--- src/rtl/mux2_stream_arb.sv ---
// rtl/mux2_stream_arb.sv - two-to-one round-robin stream merger with source tag and per-channel counters
module mux2_stream_arb #(
    parameter int W  = 16,
    parameter int CW = 8
) (
    input  logic          clk,
    input  logic          rst,
    input  logic [W-1:0]  in_data_0,
    input  logic          in_valid_0,
    output logic          in_ready_0,
    input  logic [W-1:0]  in_data_1,
    input  logic          in_valid_1,
    output logic          in_ready_1,
    output logic [W-1:0]  out_data,
    output logic          out_select,
    output logic          out_valid,
    input  logic          out_ready,
    output logic [CW-1:0] count_0,
    output logic [CW-1:0] count_1
);

    typedef enum logic {EMPTY = 1'b0, FULL = 1'b1} state_t;

    state_t        state_q, state_d;
    logic [W-1:0]  data_q, data_d;
    logic          sel_q, sel_d;
    logic          last_q, last_d;
    logic [CW-1:0] cnt0_q, cnt0_d;
    logic [CW-1:0] cnt1_q, cnt1_d;

    logic can_load;
    logic grant_0;
    logic grant_1;

    // Grants look only at the valids and the pointer, never at data.
    assign can_load   = (state_q == EMPTY) | out_ready;
    assign grant_0    = in_valid_0 & (~in_valid_1 | last_q);
    assign grant_1    = in_valid_1 & (~in_valid_0 | ~last_q);
    assign in_ready_0 = can_load & grant_0;
    assign in_ready_1 = can_load & grant_1;

    always_comb begin
        state_d = state_q;
        data_d  = data_q;
        sel_d   = sel_q;
        last_d  = last_q;
        cnt0_d  = cnt0_q;
        cnt1_d  = cnt1_q;
        if (in_ready_0 && in_valid_0) begin
            state_d = FULL;
            data_d  = in_data_0;
            sel_d   = 1'b0;
            last_d  = 1'b0;
            cnt0_d  = cnt0_q + 1'b1;
        end else if (in_ready_1 && in_valid_1) begin
            state_d = FULL;
            data_d  = in_data_1;
            sel_d   = 1'b1;
            last_d  = 1'b1;
            cnt1_d  = cnt1_q + 1'b1;
        end else if (state_q == FULL && out_ready) begin
            // Drain with no refill: the word stays visible but is no longer valid.
            state_d = EMPTY;
        end
    end

    always_ff @(posedge clk or posedge rst) begin
        if (rst) begin
            state_q <= EMPTY;
            data_q  <= '0;
            sel_q   <= 1'b0;
            last_q  <= 1'b1;
            cnt0_q  <= '0;
            cnt1_q  <= '0;
        end else begin
            state_q <= state_d;
            data_q  <= data_d;
            sel_q   <= sel_d;
            last_q  <= last_d;
            cnt0_q  <= cnt0_d;
            cnt1_q  <= cnt1_d;
        end
    end

    assign out_valid  = (state_q == FULL);
    assign out_data   = data_q;
    assign out_select = sel_q;
    assign count_0    = cnt0_q;
    assign count_1    = cnt1_q;

endmodule

--- config.mk ---
export PLATFORM = ihp-sg13g2
export DESIGN_NAME = mux2_stream_arb
export DESIGN_NICKNAME = d
export VERILOG_FILES = /design/src/rtl/mux2_stream_arb.sv
export SDC_FILE = /design/constraint.sdc
export NUM_CORES = 1
export LEC_CHECK = 0
export ABC_CLOCK_PERIOD_IN_PS = 1700
export BUFFER_PORTS_ARGS = -buffer_cell sg13g2_buf_2
export CORE_MARGIN = 17
export CORE_UTILIZATION = 46
export CTS_CLUSTER_DIAMETER = 50
export DETAILED_ROUTE_END_ITERATION = 12
export MAX_ROUTING_LAYER = Metal4
export PLACE_DENSITY = 0.78
export SYNTH_ARGS = -nofsm -noshare
export SYNTH_HDL_FRONTEND = slang
export SYNTH_SLANG_ARGS = --single-unit
--- constraint.sdc ---
create_clock -name clk -period 1.7 [get_ports clk]
set_clock_uncertainty 0.1 [all_clocks]
set_input_delay 0.085 -clock clk [delete_from_list [all_inputs] [get_ports clk]]
set_output_delay 0.085 -clock clk [all_outputs]
set_load 0.01 [all_outputs]
==> flow_metrics.env, run 1 <==
export IMPL_outcome="finished, final reports clean"
export IMPL_num_vias=1443
export IMPL_synthCells=138
export IMPL_cp_cell_sequence="nand2b_1 > and3_1 > buf_1 > buf_1 > a22oi_1 > dlygate4sd3_1 > nand2_1"
export IMPL_rsz_0062_raised_after_global_routing="false"
export IMPL_min_path_cells=4
export IMPL_place_detailed_hpwl_mm=4.69
export IMPL_crit_cells=7
export IMPL_cp_top_family="buffers and inverters"
export IMPL_critPathCaptureType="flop"
export IMPL_cts_root_buffer_cell="sg13g2_buf_4"
export IMPL_synth_common_cells="sg13g2_nand2_1 (38), sg13g2_dfrbpq_1 (35), sg13g2_a22oi_1 (16)"
export IMPL_vias_per_cell=5.47
export IMPL_count_of_different_cell_masters_after_synthesis=22
export IMPL_finish_cell_count_without_fillers=264
export IMPL_grt_max_degree=9
export IMPL_drt_total_wl_mm=6.86
export IMPL_hold_class="primary input to flop"
export IMPL_placement_rows=19
export IMPL_design_die_area_sq_mm=0.0123
export IMPL_fanout_violations=0
export IMPL_wire_length_of_the_first_global_routing_pass_mm=10.8
export IMPL_floorplan_tapcells=0
export IMPL_all_layer_global_routing_usage_pct=11.3
export IMPL_ys_seq_area_share_pct=63.0
export IMPL_report_final_setup_viol=0
export IMPL_critPathMaxFanout=8
export IMPL_slowest_delay_ns=0.41
export IMPL_ys_warn_count=1
export IMPL_leakagePower_nw=125
export IMPL_htree_levels=3
export IMPL_netlist_area_leader_share_pct=63.0
export IMPL_cp_common_cell="sg13g2_buf_1"
export IMPL_syn_avg_cell_area_sq_um=19.7
export IMPL_setup_worst_path_class="flop to flop"
export IMPL_slowest_stage="sg13g2_dlygate4sd3_1"
export IMPL_layout_drive_gt1_share_pct=33.0
export IMPL_final_antenna_net_count=0
export IMPL_synth_nets=175
export IMPL_finalSetupTns_ns=0
export IMPL_preCtsSetupSlack_ns=0.503
export IMPL_fillers=216
export IMPL_worst_pin_slew_ns=0.448
export IMPL_synth_area_sq_mm=0.00272
export IMPL_cp_start_kind="flop"
export IMPL_post_synth_main_area_contributors="sg13g2_dfrbpq_1 (63%), sg13g2_nand2_1 (10%), sg13g2_a22oi_1 (6.4%)"
export IMPL_synth_ff_latch_count=35
export IMPL_detail_route_wl_per_cell_um=26.0
export IMPL_cts_setup_buffers=0
export IMPL_p_per_area_mw_per_mm2=570
export IMPL_cts_max_path_buffers=2
export IMPL_numPlacedInstances=216
export IMPL_fin_ws_ns=0.0721
export IMPL_final_hold_violation_count=0
export IMPL_yosys_cell_count_top_type="sg13g2_nand2_1"
export IMPL_r2r_worst_path_cells=7
export IMPL_grt_overflow=0
export IMPL_synth_flop_cell="sg13g2_dfrbpq_1"
export IMPL_post_route_min_period_ns=1.63
export IMPL_fp_dieH_um=111
export IMPL_number_of_ports_placed_on_the_die_boundary=73
export IMPL_finish_net_count=298
export IMPL_initial_utilization_pct=49.7
export IMPL_stdcell_area_sq_mm=0.00413
export IMPL_finalCritPeriodShare_pct=95.8
export IMPL_vdd_ir_drop_worst_mv=4.87
export IMPL_maxSlewHeadroom_pct=82.1
export IMPL_fp_coreArea_sq_mm=0.00548
export IMPL_placement_io_buffers=72
export IMPL_antenna_found_initial=0
export IMPL_first_global_vias=1560
export IMPL_final_max_slew_viol_count=0
export IMPL_insertion_delay_ns=0.22
export IMPL_firstDrtPassIters=4
export IMPL_detail_route_drc_violations=0
export IMPL_netlist_top_cell_by_area="sg13g2_dfrbpq_1"
export IMPL_cts_sinks=35
export IMPL_drt_first_iter_violations=90
export IMPL_max_cap_violations=0
export IMPL_path_clk_slew_ns=0.04
export IMPL_cts_inserted_buffers=9
export IMPL_placement_cell_area_sq_mm=0.00341
export IMPL_achievable_frequency_ghz=0.614
export IMPL_die_width_um=111
export IMPL_clock_tree_from_tritoncts="done"
export IMPL_required_ns=1.70
export IMPL_cp_num_buf_inv=3
export IMPL_area_growth_pct=51.5
export IMPL_num_antenna_cells=0
export IMPL_gp_congestion=0.746
export IMPL_critical_path_arrival_ns=1.63
[cell usage in the layout, fill, tap and decap left out]
cell,instances
sg13g2_inv_1,10
sg13g2_and4_1,1
sg13g2_or3_2,1
sg13g2_buf_1,10
sg13g2_nand2_1,38
sg13g2_dlygate4sd3_1,34
sg13g2_nor2b_1,2
sg13g2_a21oi_1,2
sg13g2_a21o_1,1
sg13g2_nor3_2,1
sg13g2_nand4_1,2
sg13g2_nand3_1,4
sg13g2_nor3_1,1
sg13g2_and2_1,1
sg13g2_xnor2_1,11
sg13g2_xor2_1,5
sg13g2_buf_2,74
sg13g2_buf_4,9
sg13g2_nand2b_1,2
sg13g2_dfrbpq_1,35
sg13g2_nor4_2,1
sg13g2_and3_1,1
sg13g2_and3_2,1
sg13g2_a22oi_1,16
sg13g2_o21ai_1,1
[cells by family after synthesis]
group,Yosys count,share of synthesized area (%)
compound gates,20,7.84
xor+xnor,16,8.53
buf+inv,11,3.00
flops,35,63.0
simple gates,56,17.7
[registers in the layout (all words and copies together) (netlist names)]
name / count
count_0: 8
count_1: 8
last_q: 1
out_data: 16
out_select: 1
out_valid: 1
[timing repair]
action	in CTS	in global routing
setup endpoints to repair	0	2
hold buffers	34	0
gates resized for setup	0	1
hold endpoints to repair	17	0
[path summary, 6_finish.rpt]
path,from,to,slack (ns)
worst max-delay path,out_valid,out_data[1],0.07
worst min-delay path,in_valid_1,count_1[0],0.04
worst max register to register,out_valid,out_data[1],0.07
worst min register to register,count_0[7],count_0[7],0.18
max in group asynchronous,rst,out_data[5],0.97
min in group asynchronous,rst,count_0[2],0.06
[final cells by class]
type | count | area, sq um | area share, %
sequential | 35 | 1710 | 41.6
multi-input combinational | 92 | 927 | 22.5
timing repair buffer | 118 | 1300 | 31.5
clock inverter | 5 | 27.2 | 0.660
clock buffer | 9 | 131 | 3.17
inverter | 5 | 27.2 | 0.660
[metrics by stage]
step / utilization (%) / power (mW) / hold WS, ns
floorplan: - / 1.66 / 0.0924
global placement: 62.2 / 1.88 / 0.161
detailed placement: 62.2 / 1.90 / 0.162
CTS: 75.2 / 2.36 / 0.0366
global route: 75.3 / 2.47 / 0.0604
finish: 75.3 / 2.35 / 0.0431
[power by group]
group	internal, mW	total (mW)	switching (mW)
Combinational	0.269	0.479	0.210
Clock	0.202	0.389	0.187
Sequential	1.37	1.48	0.108
[per-layer routing]
layer	wire, um	GRT usage [%]	vias up
Metal1	-	-	745
Metal2	3450	20.8	641
Metal3	2980	12.2	57
Metal4	425	0.782	0
Metal5	0	-	-
[worst register-to-register path, stage delays in order (launching register included)]
cell	delay, ns
sg13g2_dfrbpq_1	0.19
sg13g2_nand2b_1	0.08
sg13g2_and3_1	0.25
sg13g2_buf_1	0.15
sg13g2_buf_1	0.20
sg13g2_a22oi_1	0.12
sg13g2_dlygate4sd3_1	0.41
sg13g2_nand2_1	0.03
Power figures use the tool's default switching activity.
==> run 2, diff against run 1 <==
Settings changed: CORE_UTILIZATION 46 to 45, CTS_CLUSTER_SIZE from default to 6, PLACE_DENSITY 0.78 to 0.77.
==> run 2 against run 1 <==
Effect of this change:
- sequential power is essentially flat
- via count fell by 3.6%
- design area is 1.3% higher
- largest cell class unchanged
- largest power group unchanged
==> flow_metrics.env, run 2 (synthesized netlist as in run 1, its figures left out) <==
export IMPL_all_layer_global_routing_usage_pct=10.6
export IMPL_report_final_setup_viol=0
export IMPL_hold_class="primary input to flop"
export IMPL_place_detailed_hpwl_mm=4.56
export IMPL_die_width_um=112
export IMPL_cts_root_buffer_cell="sg13g2_buf_4"
export IMPL_layout_cells_most_common_list="sg13g2_buf_2 (72), sg13g2_nand2_1 (38), sg13g2_dfrbpq_1 (35), sg13g2_dlygate4sd3_1 (35), sg13g2_buf_1 (17)"
export IMPL_critical_path_arrival_ns=1.59
export IMPL_leakagePower_nw=136
export IMPL_setup_worst_path_class="flop to flop"
export IMPL_grt_overflow=0
export IMPL_vdd_ir_drop_worst_mv=10.0
export IMPL_layout_drive_gt1_share_pct=31.9
export IMPL_gp_congestion=0.748
export IMPL_placement_rows=20
export IMPL_cp_common_cell="sg13g2_buf_1"
export IMPL_floorplan_tapcells=0
export IMPL_wire_length_of_the_first_global_routing_pass_mm=10.1
export IMPL_worst_pin_slew_ns=0.398
export IMPL_slowest_delay_ns=0.40
export IMPL_grt_max_degree=9
export IMPL_cts_max_path_buffers=2
export IMPL_worst_r2r_startpoint="out_valid"
export IMPL_finalSetupTns_ns=0
export IMPL_r2r_worst_path_cells=7
export IMPL_firstDrtPassIters=4
export IMPL_htree_levels=3
export IMPL_final_antenna_net_count=0
export IMPL_clock_tree_from_tritoncts="done"
export IMPL_mostFrequentLayoutCell="sg13g2_buf_2"
export IMPL_max_cap_violations=0
export IMPL_finish_cell_count_without_fillers=270
export IMPL_cp_start_kind="flop"
export IMPL_insertion_delay_ns=0.22
export IMPL_required_ns=1.70
export IMPL_largest_reg_flops=16
export IMPL_area_growth_pct=53.4
export IMPL_cts_sinks=35
export IMPL_endpoint="out_data[15]"
export IMPL_drt_first_iter_violations=71
export IMPL_antenna_found_initial=0
export IMPL_num_antenna_cells=0
export IMPL_setup_worst_path_start="out_valid"
export IMPL_slowest_stage="sg13g2_dlygate4sd3_1"
export IMPL_final_hold_violation_count=0
export IMPL_achievable_frequency_ghz=0.628
export IMPL_numPlacedInstances=219
export IMPL_fanout_violations=0
export IMPL_rr_endpoint="out_data[15]"
export IMPL_fp_coreArea_sq_mm=0.00584
export IMPL_first_global_vias=1549
export IMPL_cts_inserted_buffers=9
export IMPL_regArea_sq_mm=0.00171
export IMPL_p_per_area_mw_per_mm2=563
export IMPL_rsz_0062_raised_after_global_routing="false"
export IMPL_number_of_ports_placed_on_the_die_boundary=73
export IMPL_maxSlewHeadroom_pct=84.1
export IMPL_drt_total_wl_mm=6.57
export IMPL_final_max_slew_viol_count=0
export IMPL_num_vias=1391
export IMPL_vias_per_cell=5.15
export IMPL_post_route_min_period_ns=1.59
export IMPL_multiInputGateArea_sq_um=931
export IMPL_placement_io_buffers=72
export IMPL_detail_route_drc_violations=0
export IMPL_finalCritPeriodShare_pct=93.7
export IMPL_path_clk_slew_ns=0.04
export IMPL_outcome="finished, final reports clean"
export IMPL_worst_r2r_setup_slack_ns=0.11
export IMPL_critPathCaptureType="flop"
export IMPL_initial_utilization_pct=46.6
export IMPL_cp_cell_sequence="nor2b_2 > nor3_2 > buf_1 > buf_1 > a21oi_1 > a22oi_1 > dlygate4sd3_1"
export IMPL_finish_net_count=304
export IMPL_design_die_area_sq_mm=0.0125
export IMPL_fp_dieH_um=112
export IMPL_fillers=273
export IMPL_detail_route_wl_per_cell_um=24.3
export IMPL_critPathMaxFanout=8
[run 2: cell count changes in the layout (fill, tap and decap cells not counted)]
cell                  previous run  this run
sg13g2_nor2b_1                   2         1
sg13g2_buf_2                    74        72
sg13g2_buf_1                    10        17
sg13g2_nor2b_2                   0         1
sg13g2_dlygate4sd3_1            34        35
[run 2: how the worst min path moves through the flow]
stage | start | end | slack [ns] | depth (start not counted)
after floorplan | in_data_0[15] | out_data[15] | 0.09 | 2
after global placement | in_data_0[15] | out_data[15] | 0.16 | 3
after detailed placement | count_1[7] | count_1[7] | 0.17 | 1
after CTS | in_valid_1 | count_1[0] | 0.04 | 4
after global routing | in_valid_1 | count_1[5] | 0.07 | 4
final | in_valid_1 | count_1[5] | 0.06 | 4
[run 2: final cells by class]
class                   instances  share of cell area [%]
clock buffers                   9                    3.13
clock inverters                 5                   0.651
inverters                       5                   0.651
multi-input cells              92                    22.3
repair buffers                124                    32.3
flip-flops and latches         35                    41.0
[run 2: timing repair]
action / 4_1_cts / 5_1_grt
hold buffers: 35 / 0
setup buffers: 0 / 2
endpoints found under the setup margin: 0 / 6
endpoints found under the hold margin: 19 / 0
resized for setup: 0 / 1
[run 2: critical path: cells and delay by family, from the launching register on]
kind / cells / cell delay (ns)
and+or+nand+nor: 2 / 0.24
buffers and inverters: 3 / 0.74
AOI/OAI and AO/OA: 2 / 0.19
DFF: 1 / 0.19
[run 2: metal layers]
layer	routed length [um]	track usage, %	vias up
Metal5	0	-	-
Metal4	21	0	0
Metal3	3070	12.4	8
Metal2	3480	18.9	628
Metal1	-	-	755
[run 2: where the power goes]
part / switching [mW] / internal (mW)
Combinational: 0.204 / 0.272
Clock: 0.194 / 0.202
Sequential: 0.107 / 1.37
[run 2: through the flow]
stage / area [sq um] / hold slack (ns) / power, mW / util (%) / worst slack, ns
after floorplan: 2720 / 0.0924 / 1.66 / - / 0.688
final: 4180 / 0.0616 / 2.35 / 71.5 / 0.107
after CTS: 4160 / 0.0395 / 2.36 / 71.2 / 0.0888
after global placement: 3430 / 0.161 / 1.89 / 58.7 / 0.528
after detailed placement: 3430 / 0.173 / 1.90 / 58.7 / 0.464
after global routing: 4180 / 0.0662 / 2.47 / 71.5 / 0.00540
